**config.mk**
```make
export PLATFORM = asap7
export DESIGN_NAME = sigdel_sched
export DESIGN_NICKNAME = d
export VERILOG_FILES = /design/src/rtl/sigdel_sched.sv
export SDC_FILE = /design/constraint.sdc
export NUM_CORES = 1
export LEC_CHECK = 0
export BUFFER_PORTS_ARGS = -buffer_cell BUFx2_ASAP7_75t_R
export CAP_MARGIN = 10
export CELL_PAD_IN_SITES_DETAIL_PLACEMENT = 1
export CELL_PAD_IN_SITES_GLOBAL_PLACEMENT = 1
export CORE_ASPECT_RATIO = 1.25
export CORE_MARGIN = 3
export CORE_UTILIZATION = 47
export CORNER = BC
export CTS_CLUSTER_DIAMETER = 10
export CTS_CLUSTER_SIZE = 16
export DETAILED_ROUTE_END_ITERATION = 10
export GPL_TIMING_DRIVEN = 0
export PLACE_DENSITY = 0.86
export SLEW_MARGIN = 30
export SYNTH_ARGS = -nofsm -noshare
export SYNTH_HDL_FRONTEND = slang
export SYNTH_SLANG_ARGS = --single-unit
```
**constraint.sdc**
```tcl
# times in ps, capacitances in fF
create_clock -name clk -period 390 [get_ports clk]
set_input_delay 0 -clock clk [delete_from_list [all_inputs] [get_ports clk]]
set_output_delay 0 -clock clk [all_outputs]
set_load 5 [all_outputs]
```
**src/rtl/sigdel_sched.sv**
```systemverilog
// Round-robin sample scheduler for the shared sigma-delta modulator.
// Holds each accepted sample for an N-cycle window and reports the modulator ones count.
module sigdel_sched #(
    parameter int unsigned DW    = 8,
    parameter int unsigned OSR_W = 8
) (
    input  logic             clk,
    input  logic             rst,
    input  logic             en,
    input  logic [OSR_W-1:0] osr,
    input  logic             req0_valid,
    input  logic [DW-1:0]    req0_data,
    output logic             req0_ready,
    input  logic             req1_valid,
    input  logic [DW-1:0]    req1_data,
    output logic             req1_ready,
    output logic [DW-1:0]    mod_inp,
    output logic             mod_load,
    input  logic             mod_bit,
    output logic             grant_id,
    output logic [OSR_W-1:0] dec_data,
    output logic             dec_id,
    output logic             dec_valid,
    output logic             busy
);

    typedef enum logic {
        IDLE = 1'b0,
        HOLD = 1'b1
    } state_t;

    state_t           state_q, state_d;
    logic [DW-1:0]    mod_inp_q, mod_inp_d;
    logic             mod_load_q, mod_load_d;
    logic             grant_id_q, grant_id_d;
    logic             last_grant_q, last_grant_d;
    logic [OSR_W-1:0] cnt_q, cnt_d;
    logic [OSR_W-1:0] acc_q, acc_d;
    logic [OSR_W-1:0] dec_data_q, dec_data_d;
    logic             dec_id_q, dec_id_d;
    logic             dec_valid_q, dec_valid_d;
    logic             busy_q, busy_d;

    logic             final_c;
    logic             accept_c;
    logic             gsel_c;
    logic [OSR_W-1:0] ones_c;

    // Accept window: idle, or the last cycle of a hold so windows run back-to-back.
    assign final_c  = (state_q == HOLD) && (cnt_q == '0);
    assign accept_c = !rst && en && (req0_valid || req1_valid)
                      && ((state_q == IDLE) || final_c);
    assign gsel_c   = (req0_valid && req1_valid) ? !last_grant_q : req1_valid;
    assign ones_c   = acc_q + OSR_W'(mod_bit);

    assign req0_ready = accept_c && !gsel_c;
    assign req1_ready = accept_c && gsel_c;

    always_comb begin
        state_d      = state_q;
        mod_inp_d    = mod_inp_q;
        mod_load_d   = 1'b0;
        grant_id_d   = grant_id_q;
        last_grant_d = last_grant_q;
        cnt_d        = cnt_q;
        acc_d        = acc_q;
        dec_data_d   = dec_data_q;
        dec_id_d     = dec_id_q;
        dec_valid_d  = 1'b0;
        busy_d       = busy_q;

        if (state_q == HOLD) begin
            if (!final_c) begin
                acc_d = ones_c;
                cnt_d = cnt_q - OSR_W'(1);
            end else begin
                dec_data_d  = ones_c;
                dec_id_d    = grant_id_q;
                dec_valid_d = 1'b1;
                state_d     = IDLE;
                busy_d      = 1'b0;
            end
        end

        // A new accept overrides the return to idle; osr of zero means a one-cycle window.
        if (accept_c) begin
            mod_inp_d    = gsel_c ? req1_data : req0_data;
            grant_id_d   = gsel_c;
            last_grant_d = gsel_c;
            cnt_d        = (osr == '0) ? '0 : osr - OSR_W'(1);
            acc_d        = '0;
            mod_load_d   = 1'b1;
            state_d      = HOLD;
            busy_d       = 1'b1;
        end
    end

    always_ff @(posedge clk or posedge rst) begin
        if (rst) begin
            state_q      <= IDLE;
            mod_inp_q    <= '0;
            mod_load_q   <= 1'b0;
            grant_id_q   <= 1'b0;
            last_grant_q <= 1'b1;
            cnt_q        <= '0;
            acc_q        <= '0;
            dec_data_q   <= '0;
            dec_id_q     <= 1'b0;
            dec_valid_q  <= 1'b0;
            busy_q       <= 1'b0;
        end else begin
            state_q      <= state_d;
            mod_inp_q    <= mod_inp_d;
            mod_load_q   <= mod_load_d;
            grant_id_q   <= grant_id_d;
            last_grant_q <= last_grant_d;
            cnt_q        <= cnt_d;
            acc_q        <= acc_d;
            dec_data_q   <= dec_data_d;
            dec_id_q     <= dec_id_d;
            dec_valid_q  <= dec_valid_d;
            busy_q       <= busy_d;
        end
    end

    assign mod_inp   = mod_inp_q;
    assign mod_load  = mod_load_q;
    assign grant_id  = grant_id_q;
    assign dec_data  = dec_data_q;
    assign dec_id    = dec_id_q;
    assign dec_valid = dec_valid_q;
    assign busy      = busy_q;

endmodule

```
==> parameters.txt, run 1 <==
Parameter                              Value

CTS
  Buffers from clock root to sink, at most ... 2
  Count of H-tree levels built during CTS ... 2
  Number of buffers added by the clock tree synthesis step ... 5
  Clock slew at the register clock pins of the worst setup and hold paths ... 27 ps
  Source-to-sink clock delay at the later pin of the worst-skew pair ... 40 ps
  CTS Sinks ... 39
  Clock root cell ... BUFx2
  CTS tree ... done

Floorplan
  Effective utilization at floorplan ... 0.498
  Standard cell core area ... 66.4 sq um
  Rows ... 33
  IO Pins ... 53
  Area of the die ... 208 sq um
  Chip height ... 15.4 um
  Die X-Extent ... 13.5 um

Cells and area
  Final nets ... 409
  Antenna diode count ... 0
  Layout Utilization ... 0.670
  Share of cells above drive strength 1 ... 0.411
  Number of fill cells ... 548
  Signed area change from the synthesized netlist to the final layout ... 34.4%

Setup path
  Critical Path Slowest Stage Cell ... DFFASRHQNx1
  CP dominant cell by count ... BUFx2
  Critical-path cell list ... AND5x2 > AO21x1 > BUFx6f > NAND2x2 > INVx4 > BUFx12f > OA211x2 > BUFx2 > AOI21x1 > BUFx2
  Kind of end point of the critical path ... register
  Buffer and inverter count on the worst path ... 5
  CP required ... 418 ps
  Largest stage delay on the critical path ... 60 ps
  Critical path's top delay family ... buffers and inverters
  Crit path launch type ... register
  FF-to-FF setup slack ... 136 ps
  CP Max Fanout ... 10
  Crit Path Category ... reg2reg
  Data arrival time of the worst path ... 282 ps

Synthesis
  Most frequently used cell type in the post-synthesis netlist ... INVx1
  Fraction of the yosys area taken by sequential cells ... 0.447
  Adder and majority cell fraction of the synthesized area ... 0
  Area share of the leading cell type in the synthesized netlist ... 0.447
  Warnings, synthesis ... 1
  Parity-gate share of the synthesized area counting xor and xnor cells ... 0.0436
  Number of distinct library cell variants in the gate-level netlist after synthesis ... 30
  Post-synthesis area per instance ... 0.138 sq um
  Post-synthesis cell count ... 239
  Post-synth top area cell ... DFFASRHQNx1
  Post-Syn Area ... 33.1 sq um
  Top cell types by occurrence after synthesis ... INVx1 (43), DFFASRHQNx1 (39), AO21x1 (20)
  Top post-synthesis cells by area ... DFFASRHQNx1 (45%), INVx1 (5.7%), AO21x1 (5.3%)
  Simple-gate portion of the synthesized area ... 0.168
  Main combinational cell family by area after synthesis ... compound AO/OA/AOI/OAI gates
  Top_reg_cell synth ... DFFASRHQNx1
  Share of flip-flops with an asynchronous set or reset ... 1.00
  Compound-Gate Fraction of Synth Area ... 0.248
  Flops & latches, synth ... 39

Power
  Max rail drop VDD ... 0.00298 V
  Leakage ... 22.8 nW
  Part of the total power dissipated in sequential elements ... 0.393
  Internal Pwr Total ... 473 uW
  Pwr/cell area ... 17900 nW/um^2
  Clock share of power ... 0.124
  Switch Pwr ... 324 uW
  Switching fraction of total power ... 0.407
  Combinational share of power ... 0.483

Drt
  Detail-routed net length per standard cell ... 2.19 um
  Iteration-0 DRC count of the detailed router ... 65
  Ratio of routed vias to standard cells ... 6.19
  Detailed-routing iteration count for the pre-antenna-repair pass ... 4
  Residual antenna-violating net count after detailed routing ... 0
  Vias ... 2760
  Number of remaining DRC errors ... 0
  Total length of routed wires ... 976 um

Global routing
  Overall overflow remaining after global route ... 0
  Number of global-route vias before repair ... 2748
  Maximum number of pins on one net before global-route repair ... 41
  First-pass GRT wire length ... 1500 um
  Overall track demand over capacity in global routing ... 0.0581

Timing
  Final count of pins violating max slew ... 0
  Sum of negative setup slack ... 0 ps
  Max Clock Skew ... 3.34 ps
  Final setup violation count ... 0
  Minimum clock period after layout ... 254 ps
  Least-Margin Pin Slew ... 136 ps
  Relative slew slack ... 0.576
  Final worst hold slack ... 2.70 ps
  Setup repair after global routing missed its margin ... no
  Max Freq ... 3.94 GHz
  Final cycle utilization of the critical path ... 0.650
  Endpoints failing hold ... 0

Placed design
  Post-DP HPWL ... 644 um
  Total of buffers placed on input and output ports ... 52
  Final weighted congestion in routability-driven placement ... 0.520

Flow run
  Count of maximum capacitance violations ... 0

Run status
  Run status ... finished clean

Hold path
  Min-Delay Path Class ... in2reg
==> cell families after synthesis <==
logic type | after synthesis
other | 1
XOR/XNOR | 9
AO/OA/AOI/OAI | 76
buffers and inverters | 55
flip-flops | 39
AND/OR/NAND/NOR | 59
==> placed cells by master, fill, tap and decap left out, drive strengths merged, types with 2 or more instances in the layout <==
cell type	n
AND2	3
AND3	10
AND4	2
AO21	20
AO32	5
AOI21	14
BUF	113
DFFASRHQN	39
INV	45
NAND2	17
NOR2	7
OA21	11
OA211	10
OAI21	13
OR2	4
OR3	9
OR4	4
OR5	2
TIEHI	39
XNOR2	5
XOR2	4
==> tightest hold or removal path, cell delays in order <==
cell	delay, ps
BUFx2	12
XNOR2x2	19
AO32x1	14
AO21x1	12
==> area by class of cell <==
type	count	area, sq um	share of cell area
buffer	11	1.09	0.0246
clock buffer	7	0.773	0.0174
clock inverter	1	0.0729	0.00164
inverter	44	1.98	0.0446
multi-input combinational	144	15.2	0.342
sequential	39	14.8	0.332
tap	66	1.92	0.0433
tie	39	1.71	0.0384
timing repair buffer	95	6.93	0.156
==> worst paths after layout <==
kind | start | to | cells past startpoint
max in group asynchronous | rst | last_grant_q | 4
worst max register to register | cnt_q[3] | mod_inp[0] | 10
worst min-delay path | osr[3] | cnt_q[3] | 4
worst max-delay path | cnt_q[3] | mod_inp[0] | 10
min in group asynchronous | rst | dec_data[7] | 4
worst min register to register | grant_id | grant_id | 1
==> sequential cells by signal (all words and copies together) (netlist names) <==
| signal | cells |
|---|---|
| busy | 1 |
| cnt_q | 8 |
| state_q | 1 |
| mod_load | 1 |
| mod_inp | 8 |
| last_grant_q | 1 |
| grant_id | 1 |
| dec_id | 1 |
| dec_data | 8 |
| acc_q | 8 |
| dec_valid | 1 |
==> per-layer routing <==
metal	GRT usage	vias up	routed length [um]
M1	-	1041	-
M2	0.0925	1544	291
M3	0.134	141	526
M4	0.0340	34	110
M5	0.0210	0	48
M6	0	0	0
M7	0	-	0
==> timing repair <==
action	CTS	global route
resized for setup	0	0
hold buffers	43	0
endpoints found under the hold margin	51	0
setup buffers	0	0
==> stage by stage <==
stage	total power, mW	instance area [sq um]	instances	setup slack [ps]
2_1_floorplan	0.591	34.8	277	150
3_3_place_gp	0.664	40.5	395	104
3_5_place_dp	0.671	40.5	395	167
4_1_cts	0.791	44.5	446	141
5_1_grt	0.825	44.5	446	132
6_report	0.798	44.5	446	136
==> power groups by stage <==
stage | sequential [mW] | combinational [mW] | clock, mW
2_1_floorplan | 0.306 | 0.285 | 0
3_3_place_gp | 0.314 | 0.351 | 0
3_5_place_dp | 0.315 | 0.356 | 0
4_1_cts | 0.310 | 0.382 | 0.0987
5_1_grt | 0.318 | 0.405 | 0.103
6_report | 0.313 | 0.386 | 0.0988
No activity file was read; power rests on OpenSTA's default activity.
==> inputs of run 2 (changes only) <==
Settings changed: CORE_UTILIZATION 47 to 44, PLACE_DENSITY 0.86 to 0.82.
Clock period 390 ps to 250 ps, I/O delays scaled along.
==> run 2 against run 1 <==
  * Sequential power is 52% higher
  * Maximum frequency rose by 3.2%
  * Clock skew is 0.41 ps higher
  * Global-route usage decreased by 0.80 points
  * Count of clock-buffer cells in the layout unchanged
  * Routed wire length is 8.2% lower
  * Core utilization fell by 5.5 points
  * Sequential share of layout area down 0.28 points
  * Clock power grew 59%
  * Combinational power is 60% higher
  * Hold slack got worse by 0.70 ps
  * Register-to-register slack worse by 130 ps
  * Critical path type unchanged
  * Critical endpoint is now mod_inp[5]
==> parameters.txt, run 2 (synthesis gave the netlist of run 1 again) <==
Parameter                              Value

Cells and area
  Antenna diode count ... 0 (unchanged)
  Share of cells above drive strength 1 ... 0.415 (+0.00462)
  Most frequent cells in the layout ... BUFx2 (107), INVx1 (42), DFFASRHQNx1 (39), TIEHIx1 (39), AO21x1 (20)
  Layout Utilization ... 0.615 (-0.0552)
  Area taken by flip-flops and latches ... 14.8 sq um (unchanged)
  Total area of multi-input combinational cells ... 15.2 sq um (unchanged)
  Number of fill cells ... 596 (+8.8%)
  Signed area change from the synthesized netlist to the final layout ... 35.5%
  Post-Layout Inst Area ... 44.8 sq um (+0.85%)
  Most common cell after layout, fill and taps aside ... BUFx2
  Final nets ... 412 (+0.73%)

Placed design
  Place WS ... 27.2 ps (-140 ps)
  Placement-stage cell area ... 40.6 sq um (+0.29%)
  Total of buffers placed on input and output ports ... 52 (unchanged)
  Post-DP HPWL ... 627 um (-2.7%)
  Final weighted congestion in routability-driven placement ... 0.530 (+1.8%)

Power
  Leakage ... 23.0 nW (+0.91%)
  Max rail drop VDD ... 0.00506 V (+70%)
  Pwr/cell area ... 27800 nW/um^2 (+55%)

Drt
  Ratio of routed vias to standard cells ... 5.92 (-4.3%)
  Detailed-routing iteration count for the pre-antenna-repair pass ... 3 (-1)
  Detail-routed net length per standard cell ... 1.98 um (-9.6%)
  Number of remaining DRC errors ... 0 (unchanged)
  Iteration-0 DRC count of the detailed router ... 60 (-7.7%)
  Residual antenna-violating net count after detailed routing ... 0 (unchanged)
  Vias ... 2682 (-2.8%)
  Total length of routed wires ... 896 um (-8.2%)

Global routing
  GR Layer Usage M2 ... 0.0795 (-0.0130)
  M4 track utilization from global routing ... 0.0274 (-0.00665)
  First-pass GRT wire length ... 1400 um (-6.7%)
  Overall overflow remaining after global route ... 0 (unchanged)
  Maximum number of pins on one net before global-route repair ... 41 (unchanged)
  Overall track demand over capacity in global routing ... 0.0501 (-0.00802)
  Number of global-route vias before repair ... 2745 (-0.11%)
  M3 Usage GRT ... 0.112 (-0.0213)
  Most congested layer reported by global routing ... M3

Hold path
  Cell depth of the worst hold path ... 4 (unchanged)
  Min-Delay Path Class ... in2reg

Floorplan
  IO Pins ... 53 (unchanged)
  Die X-Extent ... 13.8 um (+1.9%)
  Rows ... 35 (+6.1%)
  Area of the die ... 216 sq um (+4.0%)
  Standard cell core area ... 73.0 sq um (+9.9%)
  Chip height ... 15.7 um (+2.0%)
  Effective utilization at floorplan ... 0.454 (-0.0449)

Timing
  Min setup slack post-route ... 4.35 ps (-132 ps)
  Least-Margin Pin Slew ... 132 ps (-3.59 ps)
  Endpoints failing hold ... 0 (unchanged)
  Final setup violation count ... 0 (unchanged)
  Relative slew slack ... 0.588 (+0.0112)
  Max Clock Skew ... 3.75 ps (+0.408 ps)
  Minimum clock period after layout ... 246 ps (-7.86 ps)
  Final cycle utilization of the critical path ... 0.983 (+0.333)
  Final count of pins violating max slew ... 0 (unchanged)
  Max Freq ... 4.07 GHz (+3.2%)
  Setup repair after global routing missed its margin ... no

CTS
  Count of H-tree levels built during CTS ... 2 (unchanged)
  CTS Sinks ... 39 (unchanged)
  Buffers from clock root to sink, at most ... 2 (unchanged)
  Number of buffers added by the clock tree synthesis step ... 5 (unchanged)
  Number of gates given a new drive strength after cts ... 0 (unchanged)
  Source-to-sink clock delay at the later pin of the worst-skew pair ... 40 ps (about the same)
  Clock root cell ... BUFx2
  Clock slew at the register clock pins of the worst setup and hold paths ... 28 ps (about the same)
  CTS tree ... done

Setup path
  CP Max Fanout ... 10 (unchanged)
  CP required ... 278 ps (-140 ps)
  Worst r2r path cells ... 10 (unchanged)
  Data arrival time of the worst path ... 273 ps (-8 ps)
  Setup crit start ... cnt_q[1]
  Crit Path Category ... reg2reg
  Endpoint of the worst register-to-register path ... mod_inp[5]
  Crit path launch type ... register
  Launching point of the worst reg2reg path ... cnt_q[1]
  Kind of end point of the critical path ... register
  End of the critical path ... mod_inp[5]
  FF-to-FF setup slack ... 4 ps (-132 ps)

Run status
  Run status ... finished clean

Flow run
  Count of maximum capacitance violations ... 0 (unchanged)
-- run 2: critical path: stages (launching register included) --
cell	delay, ps
DFFASRHQNx1	58
AND5x2	30
AO21x1	19
BUFx6f	16
NAND2x2	16
INVx4	10
BUFx12f	16
OA211x2	28
BUFx2	15
AOI21x1	8
BUFx2	14
-- run 2: report_power, final --
part | switching (mW) | internal [mW]
clock | 0.0823 | 0.0745
combinational | 0.314 | 0.303
sequential | 0.103 | 0.372
-- run 2: final cells by class --
type | count | area share
Sequential cell | 39 | 0.330
Tap cell | 70 | 0.0455
Timing Repair Buffer | 98 | 0.160
Tie cell | 39 | 0.0380
Inverter | 44 | 0.0442
Clock buffer | 7 | 0.0172
Buffer | 11 | 0.0244
Clock inverter | 1 | 0.00163
Multi-Input combinational cell | 144 | 0.339
-- run 2: timing repair --
item	4_1_cts	5_1_grt
setup buffers	0	3
hold buffers	43	0
endpoints found under the hold margin	51	0
endpoints found under the setup margin	0	4
-- run 2: through the flow --
stage	hold slack, ps	setup TNS, ps	cells	power (mW)
floorplan	4.54	0	277	0.922
global placement	19.0	-596	399	1.04
detailed placement	19.1	0	399	1.04
CTS	1.34	0	450	1.23
global route	1.13	0	453	1.30
finish	2.01	0	453	1.25
-- run 2: layer usage --
layer	share of wire	wire, um
M7	0	0
M6	0	0
M5	0.069	62
M4	0.10	91
M3	0.54	480
M2	0.29	262
-- run 2: worst min path at each step --
stage,start,end,slack [ps]
final,mod_bit,dec_data[0],2
after global routing,mod_bit,dec_data[0],1
after CTS,mod_bit,dec_data[0],1
after detailed placement,osr[7],cnt_q[7],19
after global placement,osr[7],cnt_q[7],19
after floorplan,osr[7],cnt_q[7],5
==> inputs of run 3 (changes only) <==
Settings changed: ABC_AREA set to 1, PLACE_DENSITY 0.82 to 0.81.
==> run 3 against run 2 <==
  * Core utilization decreased by 0.46 points
  * Clock skew up 0.68 ps
  * Worst setup slack better by 5.3 ps
  * Clock power fell by 4%
  * Combinational power increased by 41%
  * Via count is 1.6% lower
  * Sequential share of layout area shrank 1.8 points
  * Critical endpoint is now req0_ready
==> parameters.txt, run 3 <==
Parameter                              Value

Floorplan
  Chip height ... 16.0 um (+2.1%)
  IO Pins ... 53 (unchanged)
  Area of the die ... 225 sq um (+4.0%)
  Standard cell core area ... 77.7 sq um (+6.5%)
  Effective utilization at floorplan ... 0.455 (+0.00178)
  Rows ... 36 (+2.9%)
  Die X-Extent ... 14.0 um (+1.9%)

Global routing
  First-pass GRT wire length ... 1400 um (unchanged)
  GR Layer Usage M2 ... 0.0819 (+0.00239)
  M3 Usage GRT ... 0.106 (-0.00584)
  Overall overflow remaining after global route ... 0 (unchanged)
  Overall track demand over capacity in global routing ... 0.0486 (-0.00148)
  Most congested layer reported by global routing ... M3
  Number of global-route vias before repair ... 2686 (-2.1%)
  Maximum number of pins on one net before global-route repair ... 41 (unchanged)
  M4 track utilization from global routing ... 0.0289 (+0.00157)

Setup path
  Crit path launch type ... register
  Data arrival time of the worst path ... 240 ps (-33 ps)
  CP required ... 250 ps (-28 ps)
  CP Max Fanout ... 10 (unchanged)
  Worst r2r path cells ... 9 (-1)
  Crit Path Category ... reg2out
  Kind of end point of the critical path ... primary output

Cells and area
  Antenna diode count ... 0 (unchanged)
  Share of cells above drive strength 1 ... 0.390 (-0.0254)
  Signed area change from the synthesized netlist to the final layout ... 34.0%
  Fin cells ... 480 (+6.0%)
  Most frequent cells in the layout ... BUFx2 (100), INVx1 (49), DFFASRHQNx1 (39), TIEHIx1 (39), NAND2x1 (34)
  Most common cell after layout, fill and taps aside ... BUFx2
  Final nets ... 437 (+6.1%)

Timing
  Minimum clock period after layout ... 240 ps (-5.30 ps)
  Min setup slack post-route ... 9.65 ps (+5.30 ps)
  Final cycle utilization of the critical path ... 0.961 (-0.0212)
  Relative slew slack ... 0.535 (-0.0528)
  Final count of pins violating max slew ... 0 (unchanged)
  Final setup violation count ... 0 (unchanged)
  Least-Margin Pin Slew ... 149 ps (+16.9 ps)
  Max Clock Skew ... 4.43 ps (+0.681 ps)
  Setup repair after global routing missed its margin ... no
  Endpoints failing hold ... 0 (unchanged)
  Max Freq ... 4.16 GHz (+2.2%)
  Sum of negative setup slack ... 0 ps (unchanged)

Drt
  Detailed-routing iteration count for the pre-antenna-repair pass ... 4 (+1)
  Detail-routed net length per standard cell ... 1.88 um (-4.9%)
  Vias ... 2639 (-1.6%)
  Iteration-0 DRC count of the detailed router ... 34 (-43%)
  Total length of routed wires ... 903 um (+0.78%)
  Residual antenna-violating net count after detailed routing ... 0 (unchanged)
  Ratio of routed vias to standard cells ... 5.50 (-7.1%)
  Number of remaining DRC errors ... 0 (unchanged)

CTS
  CTS tree ... done
  CTS Sinks ... 39 (unchanged)
  Clock root cell ... BUFx2
  Number of gates given a new drive strength after cts ... 0 (unchanged)
  Source-to-sink clock delay at the later pin of the worst-skew pair ... 41 ps (about the same)
  Count of H-tree levels built during CTS ... 2 (unchanged)
  Clock slew at the register clock pins of the worst setup and hold paths ... 31 ps (+3 ps)
  Buffers from clock root to sink, at most ... 2 (unchanged)
  Number of buffers added by the clock tree synthesis step ... 5 (unchanged)

Power
  Internal Pwr Total ... 838 uW (+12%)
  Max rail drop VDD ... 0.00589 V (+16%)
  Combinational share of power ... 0.581 (+0.087)
  Part of the total power dissipated in sequential elements ... 0.319 (-0.061)
  Clock share of power ... 0.100 (-0.026)
  Leakage ... 23.5 nW (+2.2%)
  Switch Pwr ... 664 uW (+33%)
  Switching fraction of total power ... 0.442 (+0.0421)
  Pwr/cell area ... 31700 nW/um^2 (+14%)

Synthesis
  Top_reg_cell synth ... DFFASRHQNx1
  Flops & latches, synth ... 39 (unchanged)
  Warnings, synthesis ... 1 (unchanged)
  Most frequently used cell type in the post-synthesis netlist ... INVx1
  Post-synthesis area per instance ... 0.136 sq um (-2.1%)
  Post-synth top area cell ... DFFASRHQNx1
  Area share of the leading cell type in the synthesized netlist ... 0.418 (-0.0287)
  Fraction of the yosys area taken by sequential cells ... 0.418 (-0.0287)
  Top cell types by occurrence after synthesis ... INVx1 (49), DFFASRHQNx1 (39), NAND2x1 (34)
  Number of distinct library cell variants in the gate-level netlist after synthesis ... 24 (-20%)
  Top post-synthesis cells by area ... DFFASRHQNx1 (42%), NAND2x1 (8.4%), NOR2x1 (7.2%)
  Post-Syn Area ... 35.4 sq um (+6.9%)
  Share of flip-flops with an asynchronous set or reset ... 1.00 (unchanged)
  Post-synthesis cell count ... 261 (+9.2%)

Placed design
  Post-DP HPWL ... 603 um (-3.8%)
  Final weighted congestion in routability-driven placement ... 0.533 (+0.72%)
  Place WS ... 28.6 ps (+1.46 ps)
  Placed Cells incl. Taps ... 422 (+5.8%)
  Total of buffers placed on input and output ports ... 51 (-1.9%)

Run status
  Run status ... finished clean

Hold path
  Cell depth of the worst hold path ... 6 (+2)
  Min-Delay Path Class ... in2reg

Flow run
  Count of maximum capacitance violations ... 0 (unchanged)
==> run 3: cell count changes after synthesis, sizes merged, moves of 9 or more <==
| cell | before | now |
|---|---|---|
| AND3 | 10 | 0 |
| NOR2 | 7 | 32 |
| OA211 | 10 | 0 |
| OR3 | 9 | 0 |
| NAND2 | 17 | 36 |
==> run 3: worst max-delay path: stages (launching register included) <==
cell	delay [ps]
DFFASRHQNx1	54
NAND2x1	23
NOR2x2	16
AOI21x1	22
NOR2x2	16
BUFx6f	22
NAND2x2	12
INVx1	7
BUFx2	20
==> run 3: cells by family after synthesis <==
| logic type | synth area share |
|---|---|
| AOI/OAI and AO/OA | 0.185 |
| xor gates and xnor gates | 0.0635 |
| buffers and inverters | 0.0936 |
| DFF | 0.418 |
| other | 0.00124 |
| and+or+nand+nor | 0.239 |
==> run 3: metal layers <==
metal,vias up,wire [um]
M1,1046,-
M2,1462,280
M3,100,470
M4,31,103
M5,0,49
M6,0,0
M7,-,0
==> run 3: what timing repair did <==
action | 4_1_cts | 5_1_grt
endpoints found under the hold margin | 55 | 1
setup endpoints to repair | 2 | 2
hold buffers | 41 | 1
setup buffers | 1 | 7
pin swaps | 0 | 2
==> run 3: worst paths after layout <==
| path | to | slack (ps) | start |
|---|---|---|---|
| worst max-delay path | req0_ready | 10 | cnt_q[2] |
| max in group asynchronous | last_grant_q | 185 | rst |
| worst min-delay path | cnt_q[0] | 0.7 | osr[7] |
| worst min register to register | cnt_q[7] | 39 | cnt_q[7] |
| worst max register to register | cnt_q[5] | 46 | cnt_q[1] |
| min in group asynchronous | dec_valid | 4 | rst |
==> run 3: cell type report <==
| cell class | count | area (sq um) |
|---|---|---|
| Timing Repair Buffer | 101 | 7.48 |
| Clock buffer | 6 | 0.598 |
| Multi-Input combinational cell | 160 | 17.2 |
| Buffer | 9 | 0.991 |
| Clock inverter | 2 | 0.175 |
| Tap cell | 72 | 2.10 |
| Fill cell | 635 | 30.3 |
| Inverter | 52 | 2.32 |
| Sequential cell | 39 | 14.8 |
| Tie cell | 39 | 1.71 |
==> run 3: power by group through the flow <==
stage / Sequential, mW / Clock [mW] / Combinational (mW)
floorplan: 0.479 / 0 / 0.670
finish: 0.479 / 0.150 / 0.873
global placement: 0.485 / 0 / 0.797
CTS: 0.479 / 0.149 / 0.837
detailed placement: 0.489 / 0 / 0.806
global route: 0.485 / 0.156 / 0.918
==> run 3: through the flow <==
stage / utilization / hold slack, ps / area [sq um] / power [mW]
floorplan: - / 4.15 / 37.0 / 1.15
global placement: 0.552 / 22.9 / 42.9 / 1.28
detailed placement: 0.552 / 23.0 / 42.9 / 1.30
CTS: 0.601 / 0.0520 / 46.7 / 1.47
global route: 0.610 / 1.08 / 47.4 / 1.56
finish: 0.610 / 0.652 / 47.4 / 1.50
